==> src/rtl/uart_rx_os_pkg.sv <==
// uart_pkg: shared types and constants for the oversampling UART receiver.
//   rx_state_t  receiver FSM state
//   OS_RATIO    oversampling ratio (ticks per bit)
//   MID_LO/HI   first/last os_cnt of the majority-vote window
//   tick_div()  clocks per oversample tick, integer floor
package uart_pkg;

    typedef enum logic [2:0] {
        IDLE  = 3'd0,
        START = 3'd1,
        DATA  = 3'd2,
        STOP  = 3'd3,
        BRK   = 3'd4
    } rx_state_t;

    localparam int OS_RATIO = 16;
    localparam int MID_LO   = 7;
    localparam int MID_HI   = 9;

    function automatic int tick_div(input int clk_hz, input int baud);
        return clk_hz / (baud * OS_RATIO);
    endfunction

endpackage

==> src/rtl/uart_rx_os_if.sv <==
// uart_rx_os_if: received-word stream plus status from the UART receiver.
//   master (receiver): drives rx_data, rx_valid, framing_error, break_det,
//                      overrun, rx_busy; samples rx_ready
//   slave  (consumer): the reverse
interface uart_rx_os_if #(
    parameter int DBITS = 8
);
    logic [DBITS-1:0] rx_data;
    logic             rx_valid;
    logic             rx_ready;
    logic             framing_error;
    logic             break_det;
    logic             overrun;
    logic             rx_busy;

    modport master (
        output rx_data, rx_valid, framing_error, break_det, overrun, rx_busy,
        input  rx_ready
    );

    modport slave (
        input  rx_data, rx_valid, framing_error, break_det, overrun, rx_busy,
        output rx_ready
    );
endinterface

==> src/rtl/uart_rx_os_tick.sv <==
// uart_os_tick: free-running divider, one-clock tick every DIV clocks.
//   clk, rst_n  system clock, async active-low reset
//   tick        1-clk strobe, period DIV clocks
module uart_os_tick #(
    parameter int DIV = 27
) (
    input  logic clk,
    input  logic rst_n,
    output logic tick
);
    localparam int CW = (DIV > 1) ? $clog2(DIV) : 1;

    logic [CW-1:0] cnt;

    always_ff @(posedge clk or negedge rst_n) begin
        if (!rst_n) begin
            cnt  <= '0;
            tick <= 1'b0;
        end else if (cnt == CW'(DIV - 1)) begin
            cnt  <= '0;
            tick <= 1'b1;
        end else begin
            cnt  <= cnt + CW'(1);
            tick <= 1'b0;
        end
    end
endmodule

==> src/rtl/uart_rx_os.sv <==
// uart_rx_os: 16x oversampling UART receiver with glitch filter, 3-sample
// majority vote at mid-bit, framing-error / break detection and a one-word
// holding register on a valid/ready stream.
//   clk, rst_n    system clock, async active-low reset
//   rx_serial_in  asynchronous serial line, idle high
//   rx            uart_rx_os_if.master: rx_data/rx_valid/rx_ready,
//                 framing_error, break_det, overrun pulse, rx_busy
module uart_rx_os
    import uart_pkg::*;
#(
    parameter int CLK_FREQ_HZ = 50_000_000,
    parameter int BAUD        = 115200,
    parameter int DBITS       = 8,
    parameter int STOP_BIT    = 1,
    parameter int OS          = 16
) (
    input  logic         clk,
    input  logic         rst_n,
    input  logic         rx_serial_in,
    uart_rx_os_if.master rx
);
    localparam int TICK_DIV = tick_div(CLK_FREQ_HZ, BAUD);

    if (OS != OS_RATIO) begin : g_bad_os
        $error("uart_rx_os: OS must be 16");
    end
    if (DBITS < 5 || DBITS > 9) begin : g_bad_dbits
        $error("uart_rx_os: DBITS must be 5..9");
    end
    if (STOP_BIT < 1 || STOP_BIT > 2) begin : g_bad_stop
        $error("uart_rx_os: STOP_BIT must be 1 or 2");
    end
    if (TICK_DIV < 1) begin : g_bad_div
        $error("uart_rx_os: clock too slow for BAUD*16");
    end

    logic tick;

    uart_os_tick #(.DIV(TICK_DIV)) u_tick (
        .clk   (clk),
        .rst_n (rst_n),
        .tick  (tick)
    );

    // 2-FF synchronizer, reset to the idle level so reset release is not a start edge
    logic sync_q1, rxs;

    always_ff @(posedge clk or negedge rst_n) begin
        if (!rst_n) begin
            sync_q1 <= 1'b1;
            rxs     <= 1'b1;
        end else begin
            sync_q1 <= rx_serial_in;
            rxs     <= sync_q1;
        end
    end

    rx_state_t        state;
    logic [3:0]       os_cnt;
    logic [3:0]       bit_idx;
    logic             stop_idx;
    logic             samp7, samp8;
    logic [DBITS-1:0] shreg;
    logic             fe_acc;
    logic             stop0_low;
    logic             busy;

    logic maj, decide, last_stop, complete;
    logic first_stop_low, frame_fe, frame_brk;

    // samples at os_cnt 7 and 8 are stored; the one at 9 is the live rxs
    assign maj            = (samp7 & samp8) | (samp7 & rxs) | (samp8 & rxs);
    assign decide         = tick && (os_cnt == 4'(MID_HI));
    assign last_stop      = (stop_idx == 1'(STOP_BIT - 1));
    assign complete       = decide && (state == STOP) && last_stop;
    assign first_stop_low = (stop_idx == 1'b0) ? ~maj : stop0_low;
    assign frame_fe       = fe_acc | ~maj;
    assign frame_brk      = (shreg == '0) && first_stop_low;

    always_ff @(posedge clk or negedge rst_n) begin
        if (!rst_n) begin
            state     <= IDLE;
            os_cnt    <= '0;
            bit_idx   <= '0;
            stop_idx  <= 1'b0;
            samp7     <= 1'b1;
            samp8     <= 1'b1;
            shreg     <= '0;
            fe_acc    <= 1'b0;
            stop0_low <= 1'b0;
            busy      <= 1'b0;
        end else if (tick) begin
            if (state == START || state == DATA || state == STOP) begin
                os_cnt <= os_cnt + 4'd1;   // 15 -> 0 wrap marks the next bit
                if (os_cnt == 4'(MID_LO))     samp7 <= rxs;
                if (os_cnt == 4'(MID_LO + 1)) samp8 <= rxs;
            end
            case (state)
                IDLE: begin
                    if (!rxs) begin
                        os_cnt <= '0;
                        state  <= START;
                        busy   <= 1'b1;
                    end
                end
                START: begin
                    if (decide) begin
                        if (maj) begin          // start bit didn't hold: glitch
                            state <= IDLE;
                            busy  <= 1'b0;
                        end else begin
                            state   <= DATA;
                            bit_idx <= '0;
                        end
                    end
                end
                DATA: begin
                    if (decide) begin
                        shreg <= {maj, shreg[DBITS-1:1]};
                        if (bit_idx == 4'(DBITS - 1)) begin
                            state    <= STOP;
                            stop_idx <= 1'b0;
                            fe_acc   <= 1'b0;
                        end else begin
                            bit_idx <= bit_idx + 4'd1;
                        end
                    end
                end
                STOP: begin
                    if (decide) begin
                        fe_acc <= fe_acc | ~maj;
                        if (stop_idx == 1'b0) stop0_low <= ~maj;
                        if (last_stop) begin
                            // finishing at mid-stop leaves half a bit to
                            // catch the next start edge on back-to-back frames
                            busy  <= 1'b0;
                            state <= frame_brk ? BRK : IDLE;
                        end else begin
                            stop_idx <= 1'b1;
                        end
                    end
                end
                BRK: begin
                    if (rxs) state <= IDLE;
                end
                default: state <= IDLE;
            endcase
        end
    end

    // output holding register; rx_ready only feeds flops
    logic [DBITS-1:0] data_q;
    logic             valid_q, fe_q, brk_q, ovr_q;

    always_ff @(posedge clk or negedge rst_n) begin
        if (!rst_n) begin
            data_q  <= '0;
            valid_q <= 1'b0;
            fe_q    <= 1'b0;
            brk_q   <= 1'b0;
            ovr_q   <= 1'b0;
        end else begin
            ovr_q <= 1'b0;
            if (complete) begin
                if (!valid_q || rx.rx_ready) begin
                    data_q  <= shreg;
                    fe_q    <= frame_fe;
                    brk_q   <= frame_brk;
                    valid_q <= 1'b1;
                end else begin
                    ovr_q <= 1'b1;          // old word kept, new one dropped
                end
            end else if (valid_q && rx.rx_ready) begin
                valid_q <= 1'b0;
            end
        end
    end

    assign rx.rx_data       = data_q;
    assign rx.rx_valid      = valid_q;
    assign rx.framing_error = fe_q;
    assign rx.break_det     = brk_q;
    assign rx.overrun       = ovr_q;
    assign rx.rx_busy       = busy;

endmodule
==> src/flat_wrapper.sv <==
// flat-port wrapper written by rule: the top's interface ports become plain ports
module uart_rx_os_flat import uart_pkg::*;
#(
    parameter int CLK_FREQ_HZ = 50_000_000,
    parameter int BAUD        = 115200,
    parameter int DBITS       = 8,
    parameter int STOP_BIT    = 1,
    parameter int OS          = 16
)
  (clk, rst_n, rx_serial_in, rx_rx_data, rx_rx_valid, rx_framing_error, rx_break_det, rx_overrun, rx_rx_busy, rx_rx_ready);
  uart_rx_os_if #(.DBITS(DBITS)) rx_i ();
  input  logic clk;
  input  logic rst_n;
  input  logic rx_serial_in;
  output wire logic [$bits(rx_i.rx_data)-1:0] rx_rx_data;
  output wire logic [$bits(rx_i.rx_valid)-1:0] rx_rx_valid;
  output wire logic [$bits(rx_i.framing_error)-1:0] rx_framing_error;
  output wire logic [$bits(rx_i.break_det)-1:0] rx_break_det;
  output wire logic [$bits(rx_i.overrun)-1:0] rx_overrun;
  output wire logic [$bits(rx_i.rx_busy)-1:0] rx_rx_busy;
  input wire logic [$bits(rx_i.rx_ready)-1:0] rx_rx_ready;
  assign rx_rx_data = rx_i.rx_data;
  assign rx_rx_valid = rx_i.rx_valid;
  assign rx_framing_error = rx_i.framing_error;
  assign rx_break_det = rx_i.break_det;
  assign rx_overrun = rx_i.overrun;
  assign rx_rx_busy = rx_i.rx_busy;
  assign rx_i.rx_ready = rx_rx_ready;
  uart_rx_os #(.CLK_FREQ_HZ(CLK_FREQ_HZ), .BAUD(BAUD), .DBITS(DBITS), .STOP_BIT(STOP_BIT), .OS(OS)) u_core (.clk(clk), .rst_n(rst_n), .rx_serial_in(rx_serial_in), .rx(rx_i));
endmodule
==> config.mk <==
export PLATFORM = ihp-sg13g2
export DESIGN_NAME = uart_rx_os_flat
export DESIGN_NICKNAME = d
export VERILOG_FILES = /design/src/rtl/uart_rx_os_pkg.sv /design/src/rtl/uart_rx_os_if.sv /design/src/rtl/uart_rx_os_tick.sv /design/src/rtl/uart_rx_os.sv /design/src/flat_wrapper.sv
export SDC_FILE = /design/constraint.sdc
export NUM_CORES = 1
export LEC_CHECK = 0
export ABC_AREA = 1
export BUFFER_PORTS_ARGS = -buffer_cell sg13g2_buf_2
export CORE_UTILIZATION = 63
export DETAILED_ROUTE_END_ITERATION = 10
export GPL_TIMING_DRIVEN = 0
export PLACE_DENSITY_LB_ADDON = 0.3
export SLEW_MARGIN = 0
export SYNTH_ARGS = -nofsm -noshare
export SYNTH_HDL_FRONTEND = slang
export SYNTH_HIERARCHICAL = 1
export SYNTH_SLANG_ARGS = --single-unit
==> constraint.sdc <==
create_clock -name clk -period 2.84 [get_ports clk]
set_input_delay 0.142 -clock clk [delete_from_list [all_inputs] [get_ports clk]]
set_output_delay 0.142 -clock clk [all_outputs]
set_load 0.01 [all_outputs]
---- Word-level counts from Yosys, hierarchy flattened ----
Cells that the tools add are included.
storage, ports and cells
  register bits ........................... 45
  input port bits ......................... 4
  RAM bits ................................ 0
  ROM bits ................................ 0
  bits in latches ......................... 0
  memories kept ........................... 0
  output and inout bits ................... 13
cells by class
  shift-type cells ........................ 0
  bitwise operators ....................... 8
  multiply operators ...................... 0
  mux-type cells .......................... 39
  reduce and logical (&&, ||, !) cells .... 25
  $add $sub $neg .......................... 3
  equal/unequal tests ..................... 20
  $lt $le $gt $ge ......................... 0
  div/mod/pow operators ................... 0
operators by type and width
  cell                 number
  $mux 4               7
  $mux 3               8
  $mux 1               17
  $pmux 3 s5           1
  $ne 2x2->1 const B   6
  $reduce_and 3->1     4
  $ne 2x1->1 const B   5
  $add 4x1->4 const B  2
  $eq 4x3->1 const B   2
  $eq 4x4->1 const B   2
  $logic_not 8->1      1
  $pmux 4 s2           1
  $reduce_and 8->1     1
  $reduce_and 7->1     1
  $eq 3x2->1 const B   2
  $reduce_and 6->1     1
  $reduce_bool 2->1    3
  $add 5x1->5 const B  1
  $eq 5x5->1 const B   1
  $logic_and 1x1->1    5
  $mux 5               1
  $reduce_and 5->1     1
  $pmux 1 s2           2
  $reduce_and 2->1     2
  other kinds (11)     18

---- Depth between registers and ports, before layout ----
Gate-level depths: netlist of run 1.
  depth in word-level cells ............... 10
  depth in mapped cells ................... 9
  mapped depth without buffers ............ 9

---- By module ----
Netlist of run 1, hierarchy kept.
by module, submodules not included
  module        cells each  instances  area an instance (um^2)
  uart_rx_os    200         1          3260.4
  uart_os_tick  23          1          462.7

---- Worst setup path after synthesis of run 1 ----
Ideal clock, no wire load.
  path kind ............................... register to register
  start ................................... reg u_core.state[2]
  end ..................................... reg u_core.data_q[5], in the netlist u_core/rx.rx_data[5]
  setup time .............................. 0.122 ns
  arrival ................................. 0.792 ns
  cell stages (with the launch flop) ...... 8
  buffers on the path ..................... 1
  required time ........................... 2.718 ns
  setup slack ............................. 1.926 ns
  period minus slack after synthesis ...... 0.914 ns
  cells stage by stage .................... dfrbpq_1 -> inv_2 -> nand2_1 -> nor2_2 -> nand2_2 -> nor2b_2 -> buf_8 -> mux2_1
on the way
  longest elaborated chain between the ends .. 4
RTL lines
  element                            line               source
  from (decl)                        uart_rx_os.sv:58   rx_state_t state;
  from (signal assigned)             uart_rx_os.sv:137  state <= frame_brk ? BRK : IDLE;
  $eq 3x2->1                         uart_rx_os.sv:75   assign complete = decide && (state == STOP) && last_stop;
  $logic_and 1x1->1 (2 in a row)     uart_rx_os.sv:75
  $reduce_and 2->1 (no source line)  -
  to (signal assigned)               uart_rx_os.sv:166  data_q <= shreg;
  to (decl)                          uart_rx_os.sv:152  logic [DBITS-1:0] data_q;
Every way passes these cells.
A chain may end at the register's enable or synchronous reset.

---- Final worst setup path of run 1 ----
  start ................................... reg u_core.state[2]
  end ..................................... reg u_core.shreg[3]
on the way
  longest elaborated chain between the ends .. 2
RTL lines
  element                            line               source
  $eq 3x2->1                         uart_rx_os.sv:98   case (state)
  $reduce_and 3->1 (no source line)  -
  to (signal assigned)               uart_rx_os.sv:119  shreg <= {maj, shreg[DBITS-1:1]};
  to (decl)                          uart_rx_os.sv:63   logic [DBITS-1:0] shreg;
Every way passes these cells.

==> results of run 1 <==
flip-flops by register name (all words and copies together) (netlist names), 3 cells and up:
| signal | flops |
|---|---|
| u_core/os_cnt | 4 |
| u_core/bit_idx | 4 |
| u_core/rx.rx_data | 8 |
| u_core/u_tick/cnt | 5 |
| u_core/state | 3 |
| u_core/shreg | 8 |
metrics by stage:
stage               power (mW)  setup WS [ns]
floorplan                0.814           1.93
finish                    1.07           1.49
detailed placement       0.826           1.50
global placement         0.823           1.74
global route              1.10           1.36
CTS                       1.08           1.48
cells in the mapped netlist (all sizes together):
| master | count | area, µm² |
|---|---|---|
| a21oi | 17 | 181 |
| buf | 3 | 92.5 |
| dfrbpq | 43 | 2110 |
| nor2 | 41 | 330 |
| mux2 | 3 | 54.4 |
| a22oi | 1 | 10.8 |
| nand3 | 11 | 99.8 |
| nand2b | 2 | 18.1 |
| xnor2 | 3 | 43.5 |
| nand2 | 50 | 396 |
| o21ai | 10 | 90.7 |
| inv | 24 | 134 |
| nor3 | 8 | 87.1 |
| nor2b | 5 | 56.2 |
| nand4 | 1 | 10.9 |
| and2 | 1 | 10.9 |
layout make-up:
type	instances	area (µm²)	share of cell area, %
sequential	43	2110	51.5
clock inverter	5	27.2	0.665
inverter	24	134	3.28
clock buffer	9	131	3.19
multi-input combinational	153	1390	34.0
buffer	3	92.5	2.26
timing repair buffer	25	210	5.14
cell families after synthesis:
logic type,synth area share (%)
AO/OA/AOI/OAI,7.60
XOR/XNOR,1.17
buffers and inverters,6.09
flip-flops,56.6
multiplexers,1.46
AND/OR/NAND/NOR,27.1
path summary, 6_finish.rpt:
kind / depth (start not counted) / slack [ns] / endpoint
min: 2 / 0.02 / u_core/sync_q1
min reg2reg: 0 / 0.20 / u_core/rxs
max reg2reg: 7 / 1.49 / u_core/shreg[3]
min in group asynchronous: 2 / 0.28 / u_core/rx.rx_busy
max in group asynchronous: 3 / 2.20 / u_core/rx.break_det
max: 7 / 1.49 / u_core/shreg[3]
routing by layer:
layer / wire, µm / vias up / share of wire [%] / track usage, %
Metal5: 0 / - / 0 / 0
Metal1: - / 817 / - / -
Metal3: 2320 / 25 / 44 / 10.4
Metal2: 2890 / 705 / 55 / 16.4
Metal4: 81 / 0 / 1.5 / 0
where the power goes:
part           total, mW  internal [mW]  switching [mW]
sequential         0.798          0.797         0.00139
clock              0.253          0.122           0.132
combinational     0.0176        0.00492          0.0127
==> parameters.txt, run 1 <==
Parameter                              Value

Status
  Outcome    completed

Global route
  Global Route Usage Sum    under 10%
  Via count of the first global-routing pass    around 1,600
  First-pass GRT wire length    9.06 mm
  Maximum number of pins on one net before global-route repair    9
  Global route overflow    0
  Number of antenna violations at the first check in global routing    0

Route
  Vias per cell    5.90
  Residual DRC    0
  Total number of vias    1,547
  Number of DRC markers after the initial detailed-route iteration    126
  Total Routed Length    ~5.3 mm
  Number of iterations in the first detailed-routing pass    4
  Routed Antenna Nets    0
  Average detailed-routed wire length per instance    20.2 µm

Finish
  # fillers    229
  Fraction of layout cells with a size suffix above 1    22.5%
  Count of antenna diodes in the layout    0
  Number of standard cells in the layout, taps in and fillers out    262
  Leading cell type in the layout, fill and taps excluded    dfrbpq_1
  Final design area excluding fillers    between 4000 and 5000 µm²
  Commonest cells after routing, fill and taps aside    dfrbpq_1 (43), nand2_1 (41), nor2_1 (32), inv_1 (27), buf_2 (16)
  Utilization after layout    74.6%
  Post-synthesis to final-layout area growth    9.89%
  Final net count    263

Placed design
  Number of port buffers    16
  Global placer's final weighted congestion    0.455
  Placement-stage cell area    3930 µm²
  Half-perimeter wire length after placement    4.06 mm
  Placed cell count    between 200 and 250

Timing
  Final-layout setup total negative slack    0 ns
  Max-slew headroom at the worst pin    88.2%
  Top achievable clock speed    742 MHz
  Final cycle utilization of the critical path    47.4%
  Final-report max-slew violation count    0
  Final hold violation count    0
  Setup repair after global routing missed its margin    false
  Min Clock Period, post-route    around 1.3 ns
  Worst Clk Skew    0.00707 ns
  Fin Hold WS    0.0197 ns
  Number of max-fanout violations in the final report    0
  Number of setup violations in the final report    0
  Slew at the pin closest to its max-slew limit    0.297 ns

Clock tree
  Clock Root Buffer    buf_4
  Number of CTS-inserted buffers    9
  Clock tree from TritonCTS    done
  Number of levels in the clock H-tree    3
  Clock Tree Buf Depth    2
  Total of cells resized after clock tree synthesis    0
  CTS sink count    43
  Hold Buf Count CTS    0
  Clock edge transition at the registers on the reported setup and hold paths    0.04 ns
  Clock insertion delay at the later pin of the skew report    ~0.22 ns
  Post-CTS setup buffer count    0

Floorplan
  Die X    ~110 µm
  Die area    approximately 13,000 µm²
  Io pins    17
  Vertical extent of the die    approximately 110 µm
  Standard-cell row count    19
  Standard cell core area    5480 µm²
  Effective utilization at floorplan    67.9%
  Number of tap cells added at floorplan    0

Logic synthesis
  Cell area after technology mapping    between 3000 and 4000 µm²
  Total nets after synthesis    227
  Yosys cell types    23
  Number of synthesized register bits    43
  Part of the Yosys area used for sequential elements    56.6%
  Post-synthesis instance total    roughly 220
  Mean instance size in the synthesized netlist    ~17 µm²
  Yosys warnings    5

Worst hold path
  Origin of the worst min-delay path    rx_serial_in
  Class of the worst hold path    in -> reg

Setup path
  Cell at the slowest stage of the critical path    nor3_2
  Kind of critical path    reg -> reg
  Data required, critical path    2.93 ns
  Most used cell, CP    nand2_2
  R2r startpoint    u_core/state[2]
  Crit-path max cell delay    0.27 ns
  Maximum fanout along the worst path    8
  CP arrival    1.44 ns
  Worst path bufs/invs    2
  Critical Path Start Type    flop
  Chain of cells forming the critical path    nor2_2 -> nand2_2 -> nor3_2 -> buf_8 -> buf_1 -> nand2_2 -> o21ai_1
  Source of the critical timing path    u_core/state[2]
  Kind of cell adding the most delay to the critical path    simple AND/OR/NAND/NOR gates
  Worst Setup End Kind    flop

Power
  Power density over cell area    261 nW/µm²
  Highest ir drop seen on vdd    roughly 2.2 mV
  Leakage power    113 nW

Run
  Maximum capacitance violations    0
(Power assumes the default switching activity.)
==> run 2, diff against run 1 <==
--- a/config.mk
+++ b/config.mk
@@ -7,7 +7,7 @@
 export LEC_CHECK = 0
 export ABC_AREA = 1
 export BUFFER_PORTS_ARGS = -buffer_cell sg13g2_buf_2
-export CORE_UTILIZATION = 63
+export CORE_UTILIZATION = 58
 export DETAILED_ROUTE_END_ITERATION = 10
 export GPL_TIMING_DRIVEN = 0
 export PLACE_DENSITY_LB_ADDON = 0.3
==> constraint.sdc (replaced) <==
create_clock -name clk -period 1.4 [get_ports clk]
set_input_delay 0.07 -clock clk [delete_from_list [all_inputs] [get_ports clk]]
set_output_delay 0.07 -clock clk [all_outputs]
set_load 0.01 [all_outputs]
==> parameters.txt, run 2 (same netlist as run 1, synthesis figures left out) <==
Parameter                              Value

Finish
  Utilization after layout    68.7% (was 74.6%)
  Final design area excluding fillers    4140 µm² (was 4090 µm²)
  Commonest cells after routing, fill and taps aside    dfrbpq_1 (43), nand2_1 (41), nor2_1 (32), inv_1 (27), buf_2 (17) (was dfrbpq_1 (43), nand2_1 (41), nor2_1 (32), inv_1 (27), buf_2 (16))
  Count of antenna diodes in the layout    0 (unchanged)
  Leading cell type in the layout, fill and taps excluded    dfrbpq_1 (unchanged)
  Final net count    268 (was 263)
  Number of standard cells in the layout, taps in and fillers out    267 (was 262)
  Fraction of layout cells with a size suffix above 1    22.5% (about the same)
  Post-synthesis to final-layout area growth    11.2% (was 9.89%)

Clock tree
  Clock tree from TritonCTS    done (unchanged)
  Clock Root Buffer    buf_4 (unchanged)
  Number of levels in the clock H-tree    3 (unchanged)
  Clock edge transition at the registers on the reported setup and hold paths    0.04 ns (about the same)
  Number of CTS-inserted buffers    9 (unchanged)
  Clock insertion delay at the later pin of the skew report    0.22 ns (about the same)
  CTS sink count    43 (unchanged)
  Clock Tree Buf Depth    2 (unchanged)

Timing
  Max-slew headroom at the worst pin    90.3% (was 88.2%)
  Slew at the pin closest to its max-slew limit    0.242 ns (was 0.297 ns)
  Number of max-fanout violations in the final report    0 (unchanged)
  Top achievable clock speed    832 MHz (was 742 MHz)
  Fin Hold WS    0.0584 ns (was 0.0197 ns)
  Final-layout setup total negative slack    0 ns (unchanged)
  Final cycle utilization of the critical path    85.9% (was 47.4%)
  Final hold violation count    0 (unchanged)
  Number of setup violations in the final report    0 (unchanged)
  Worst Clk Skew    0.00591 ns (was 0.00707 ns)
  Final-report max-slew violation count    0 (unchanged)
  Min Clock Period, post-route    1.20 ns (was 1.35 ns)
  Setup repair after global routing missed its margin    false (unchanged)

Floorplan
  Standard-cell row count    20 (was 19)
  Io pins    17 (unchanged)
  Effective utilization at floorplan    61.8% (was 67.9%)
  Die area    13,300 µm² (was 12,500 µm²)
  Number of tap cells added at floorplan    0 (unchanged)
  Die X    115 µm (was 112 µm)
  Standard cell core area    6020 µm² (was 5480 µm²)
  Vertical extent of the die    115 µm (was 112 µm)

Global route
  Global Route Usage Sum    6.22% (was 6.52%)
  First-pass GRT wire length    8.96 mm (was 9.06 mm)
  Maximum number of pins on one net before global-route repair    9 (unchanged)
  Global route overflow    0 (unchanged)
  Number of antenna violations at the first check in global routing    0 (unchanged)
  Via count of the first global-routing pass    1,560 (was 1,582)

Route
  Total Routed Length    5.28 mm (was 5.30 mm)
  Routed Antenna Nets    0 (unchanged)
  Total number of vias    1,483 (was 1,547)
  Number of iterations in the first detailed-routing pass    4 (unchanged)
  Number of DRC markers after the initial detailed-route iteration    69 (was 126)
  Vias per cell    5.55 (was 5.90)
  Residual DRC    0 (unchanged)
  Average detailed-routed wire length per instance    19.8 µm (was 20.2 µm)

Setup path
  Worst Setup End Kind    flop (unchanged)
  Critical Path Start Type    flop (unchanged)
  Kind of critical path    reg -> reg (unchanged)
  Data required, critical path    1.50 ns (was 2.93 ns)
  Maximum fanout along the worst path    8 (unchanged)
  CP arrival    1.30 ns (was 1.44 ns)

Status
  Outcome    completed (unchanged)

Power
  Highest ir drop seen on vdd    5.70 mV (was 2.22 mV)
  Net Sw Power    299 µW (was 146 µW)
  Comb pwr share    1.8% (was 1.6%)
  Switching share of power    13.8% (was 13.6%)
  Leakage power    142 nW (was 113 nW)
  Power density over cell area    525 nW/µm² (was 261 nW/µm²)
  Share of total power in the clock network    23.8% (was 23.7%)
  Internal Power    1.88 mW (was 923 µW)
  Share of power burned in registers    74.5% (was 74.7%)

Run
  Maximum capacitance violations    0 (unchanged)

Placed design
  Placed cell count    249 (was 248)
  Global placer's final weighted congestion    0.455 (about the same)
  Number of port buffers    16 (unchanged)
  Half-perimeter wire length after placement    3.97 mm (was 4.06 mm)
  Placement-stage cell area    3940 µm² (was 3930 µm²)

Worst hold path
  Class of the worst hold path    in -> reg (unchanged)
run 2: cell count changes in the layout (fill, tap and decap cells not counted):
cell / delta
buf_1: +3
buf_2: +1
dlygate4sd3_1: +1
run 2: power groups by stage:
| stage | Clock, mW | Sequential [mW] | Combinational, mW |
|---|---|---|---|
| 6_report | 0.517 | 1.62 | 0.0381 |
| 4_1_cts | 0.527 | 1.62 | 0.0391 |
| 3_3_place_gp | 0 | 1.64 | 0.0301 |
| 5_1_grt | 0.573 | 1.62 | 0.0435 |
| 2_1_floorplan | 0 | 1.64 | 0.0101 |
| 3_5_place_dp | 0 | 1.64 | 0.0373 |
run 2: stage by stage:
stage	total power [mW]	worst slack [ns]
6_report	2.17	0.198
5_1_grt	2.23	0.0775
4_1_cts	2.18	0.0970
3_5_place_dp	1.68	0.116
3_3_place_gp	1.67	0.325
2_1_floorplan	1.65	0.486
run 2: repair_timing:
item / in CTS / in global routing
gates resized for setup: 0 / 1
endpoints found under the hold margin: 1 / 0
setup buffers: 0 / 3
hold buffers: 1 / 0
setup endpoints to repair: 0 / 7
run 2: layout make-up:
type	count	area, µm²
Fill cell	278	1890
Timing Repair Buffer	30	258
Inverter	24	134
Multi-Input combinational cell	153	1390
Sequential cell	43	2110
Buffer	3	92.5
Clock inverter	5	27.2
Clock buffer	9	131
run 2: routing by layer:
layer	vias to the layer above	GRT usage (%)	wire [µm]
Metal5	-	0	0
Metal3	21	10.1	2370
Metal4	0	0	84
Metal1	831	-	-
Metal2	631	15.4	2830
run 2: worst paths after layout:
check	from	endpoint	slack, ns	cells after the start
min in group asynchronous	rst_n	u_core/rx.rx_busy	0.21	2
min	rx_rx_ready	u_core/rx.overrun	0.06	3
max in group asynchronous	rst_n	u_core/u_tick/cnt[0]	0.63	4
min reg2reg	u_core/sync_q1	u_core/rxs	0.20	0
max reg2reg	u_core/u_tick/tick	u_core/rx.rx_data[6]	0.20	9
max	u_core/u_tick/tick	u_core/rx.rx_data[6]	0.20	9
run 2: critical path, stage by stage (launching register included):
cell and delay [ns]:
dfrbpq_1 0.23, nand2_1 0.12, nor2_2 0.14, nand2_2 0.09, nor2b_2 0.07, buf_8 0.10, buf_16 0.07, buf_2 0.14
nor2_2 0.06, a21oi_2 0.05
==> run 3, diff against run 2 <==
--- a/config.mk
+++ b/config.mk
@@ -7,10 +7,11 @@
 export LEC_CHECK = 0
 export ABC_AREA = 1
 export BUFFER_PORTS_ARGS = -buffer_cell sg13g2_buf_2
+export CORE_ASPECT_RATIO = 0.75
 export CORE_UTILIZATION = 58
 export DETAILED_ROUTE_END_ITERATION = 10
 export GPL_TIMING_DRIVEN = 0
-export PLACE_DENSITY_LB_ADDON = 0.3
+export PLACE_DENSITY = 0.8
 export SLEW_MARGIN = 0
 export SYNTH_ARGS = -nofsm -noshare
 export SYNTH_HDL_FRONTEND = slang
==> constraint.sdc (replaced) <==
create_clock -name clk -period 1.4 [get_ports clk]
set_input_delay 0.28 -clock clk [delete_from_list [all_inputs] [get_ports clk]]
set_output_delay 0.28 -clock clk [all_outputs]
set_load 0.01 [all_outputs]
==> parameters.txt, run 3 (same netlist as run 1, synthesis figures left out) <==
Parameter                              Value

Status
  Outcome    completed (unchanged)

Floorplan
  Number of tap cells added at floorplan    0 (unchanged)
  Io pins    17 (unchanged)
  Vertical extent of the die    104 µm (was 115 µm)
  Effective utilization at floorplan    62.9% (was 61.8%)
  Die X    128 µm (was 115 µm)
  Standard cell core area    5920 µm² (was 6020 µm²)
  Die area    13,300 µm² (about the same)
  Standard-cell row count    17 (was 20)

Route
  Routed Metal4 length    78 µm (was 84 µm)
  Total Routed Length    5.07 mm (was 5.28 mm)
  Number of DRC markers after the initial detailed-route iteration    81 (was 69)
  Length of routed Metal3 wiring    2.52 mm (was 2.37 mm)
  Number of iterations in the first detailed-routing pass    4 (unchanged)
  Routed Antenna Nets    0 (unchanged)
  Average detailed-routed wire length per instance    19.1 µm (was 19.8 µm)
  Routed length on Metal2    2.46 mm (was 2.83 mm)
  Vias per cell    5.55 (about the same)
  Residual DRC    0 (unchanged)
  Total number of vias    1,472 (was 1,483)

Setup path
  Critical Path Start Type    flop (unchanged)
  Crit-path max cell delay    0.24 ns (was 0.23 ns)
  Kind of critical path    reg -> reg (unchanged)
  Data required, critical path    1.51 ns (was 1.50 ns)
  Worst Setup End Kind    flop (unchanged)
  CP arrival    1.31 ns (was 1.30 ns)
  Cell at the slowest stage of the critical path    dfrbpq_1 (unchanged)
  Worst path bufs/invs    4 (was 3)
  Chain of cells forming the critical path    inv_2 -> nand2_1 -> nor2_2 -> nand2_2 -> nor2b_2 -> buf_8 -> buf_16 -> buf_2 -> nor2_2 -> a21oi_2 (was nand2_1 -> nor2_2 -> nand2_2 -> nor2b_2 -> buf_8 -> buf_16 -> buf_2 -> nor2_2 -> a21oi_2)
  Kind of cell adding the most delay to the critical path    simple AND/OR/NAND/NOR gates (unchanged)
  Register-to-Register Setup Slack    0.19 ns (was 0.20 ns)
  Maximum fanout along the worst path    8 (unchanged)
  Most used cell, CP    nor2_2 (unchanged)

Timing
  Number of max-fanout violations in the final report    0 (unchanged)
  Final-report max-slew violation count    0 (unchanged)
  Worst Clk Skew    0.00591 ns (about the same)
  Setup repair after global routing missed its margin    false (unchanged)
  Final cycle utilization of the critical path    86.2% (was 85.9%)
  Slew at the pin closest to its max-slew limit    0.234 ns (was 0.242 ns)
  Final-layout setup total negative slack    0 ns (unchanged)
  Number of setup violations in the final report    0 (unchanged)
  Final hold violation count    0 (unchanged)
  Max-slew headroom at the worst pin    90.7% (was 90.3%)
  Top achievable clock speed    829 MHz (was 832 MHz)
  Min Clock Period, post-route    1.21 ns (was 1.20 ns)

Power
  Power density over cell area    524 nW/µm² (was 525 nW/µm²)
  Highest ir drop seen on vdd    4.41 mV (was 5.70 mV)
  Leakage power    132 nW (was 142 nW)

Clock tree
  Clock insertion delay at the later pin of the skew report    0.23 ns (was 0.22 ns)
  Clock edge transition at the registers on the reported setup and hold paths    0.04 ns (about the same)
  Clock Root Buffer    buf_4 (unchanged)
  Clock tree from TritonCTS    done (unchanged)
  Hold Buf Count CTS    0 (was 1)
  CTS sink count    43 (unchanged)
  Number of CTS-inserted buffers    9 (unchanged)
  Number of levels in the clock H-tree    3 (unchanged)
  Clock Tree Buf Depth    2 (unchanged)

Run
  Maximum capacitance violations    0 (unchanged)

Placed design
  Half-perimeter wire length after placement    3.97 mm (about the same)
  Global placer's final weighted congestion    0.455 (about the same)
  Number of port buffers    16 (unchanged)
  Placed cell count    249 (unchanged)
  Placement-stage cell area    3940 µm² (unchanged)

Finish
  Final design area excluding fillers    4130 µm² (was 4140 µm²)
  # fillers    296 (was 278)
  Number of standard cells in the layout, taps in and fillers out    265 (was 267)
  Fraction of layout cells with a size suffix above 1    23.0% (was 22.5%)
  Leading cell type in the layout, fill and taps excluded    dfrbpq_1 (unchanged)
  Commonest cells after routing, fill and taps aside    dfrbpq_1 (43), nand2_1 (41), nor2_1 (32), inv_1 (27), buf_2 (17) (unchanged)
  Count of antenna diodes in the layout    0 (unchanged)
  Utilization after layout    69.8% (was 68.7%)
  Post-synthesis to final-layout area growth    11.0% (was 11.2%)
  Footprint of the multi-input gates    1390 µm² (unchanged)
  Final net count    266 (was 268)
  Seq. cell area    2110 µm² (unchanged)

Global route
  First-pass GRT wire length    8.71 mm (was 8.96 mm)
  Global route overflow    0 (unchanged)
  Global Route Usage Sum    5.88% (was 6.22%)
  Number of antenna violations at the first check in global routing    0 (unchanged)
  Via count of the first global-routing pass    1,563 (was 1,560)
  Maximum number of pins on one net before global-route repair    9 (unchanged)

Worst hold path
  Class of the worst hold path    in -> reg (unchanged)
## run 3: worst reg2reg max path: cells and delay by family (launching register included)
kind	cells	stage delay, ns
DFF	1	0.24
AOI/OAI and AO/OA	1	0.05
and+or+nand+nor	5	0.45
buffers and inverters	4	0.37
## run 3: per-layer routing
metal / up-vias / track usage, % / share of wire [%]
Metal4: 2 / 0.107 / 1.5
Metal5: - / 0 / 0.059
Metal1: 825 / - / -
Metal2: 627 / 13.1 / 49
Metal3: 18 / 10.5 / 50
## run 3: path summary, 6_finish.rpt
| path | to | from | cells after the start |
|---|---|---|---|
| setup / recovery | u_core/rx.rx_data[6] | u_core/state[2] | 10 |
| hold / removal | u_core/sync_q1 | rx_serial_in | 2 |
| setup reg to reg | u_core/rx.rx_data[6] | u_core/state[2] | 10 |
| hold reg to reg | u_core/rxs | u_core/sync_q1 | 0 |
| max in group asynchronous | u_core/rx.rx_valid | rst_n | 3 |
| min in group asynchronous | u_core/shreg[1] | rst_n | 2 |
## run 3: metrics by stage
step                      hold WS, ns  setup WS [ns]  power, mW
after global routing            0.133         0.0912       2.24
after floorplan                 0.184          0.486       1.65
final                           0.158          0.193       2.16
after detailed placement        0.188          0.114       1.68
after CTS                       0.144          0.104       2.18
after global placement          0.186          0.333       1.67
## run 3: report_power, final
group	internal, mW	switching (mW)
registers	1.62	0.00301
logic	0.0104	0.0253
clock network	0.246	0.262
## run 3: cell type report
| cell class | instances | area share, % |
|---|---|---|
| clock inverter | 5 | 0.659 |
| sequential | 43 | 51.0 |
| timing repair buffer | 28 | 6.06 |
| buffer | 3 | 2.24 |
| clock buffer | 9 | 3.16 |
| inverter | 24 | 3.25 |
| multi-input combinational | 153 | 33.6 |
## run 3: timing repair
item	4_1_cts	5_1_grt
gates resized for setup	0	1
setup endpoints to repair	0	5
setup buffers	0	2
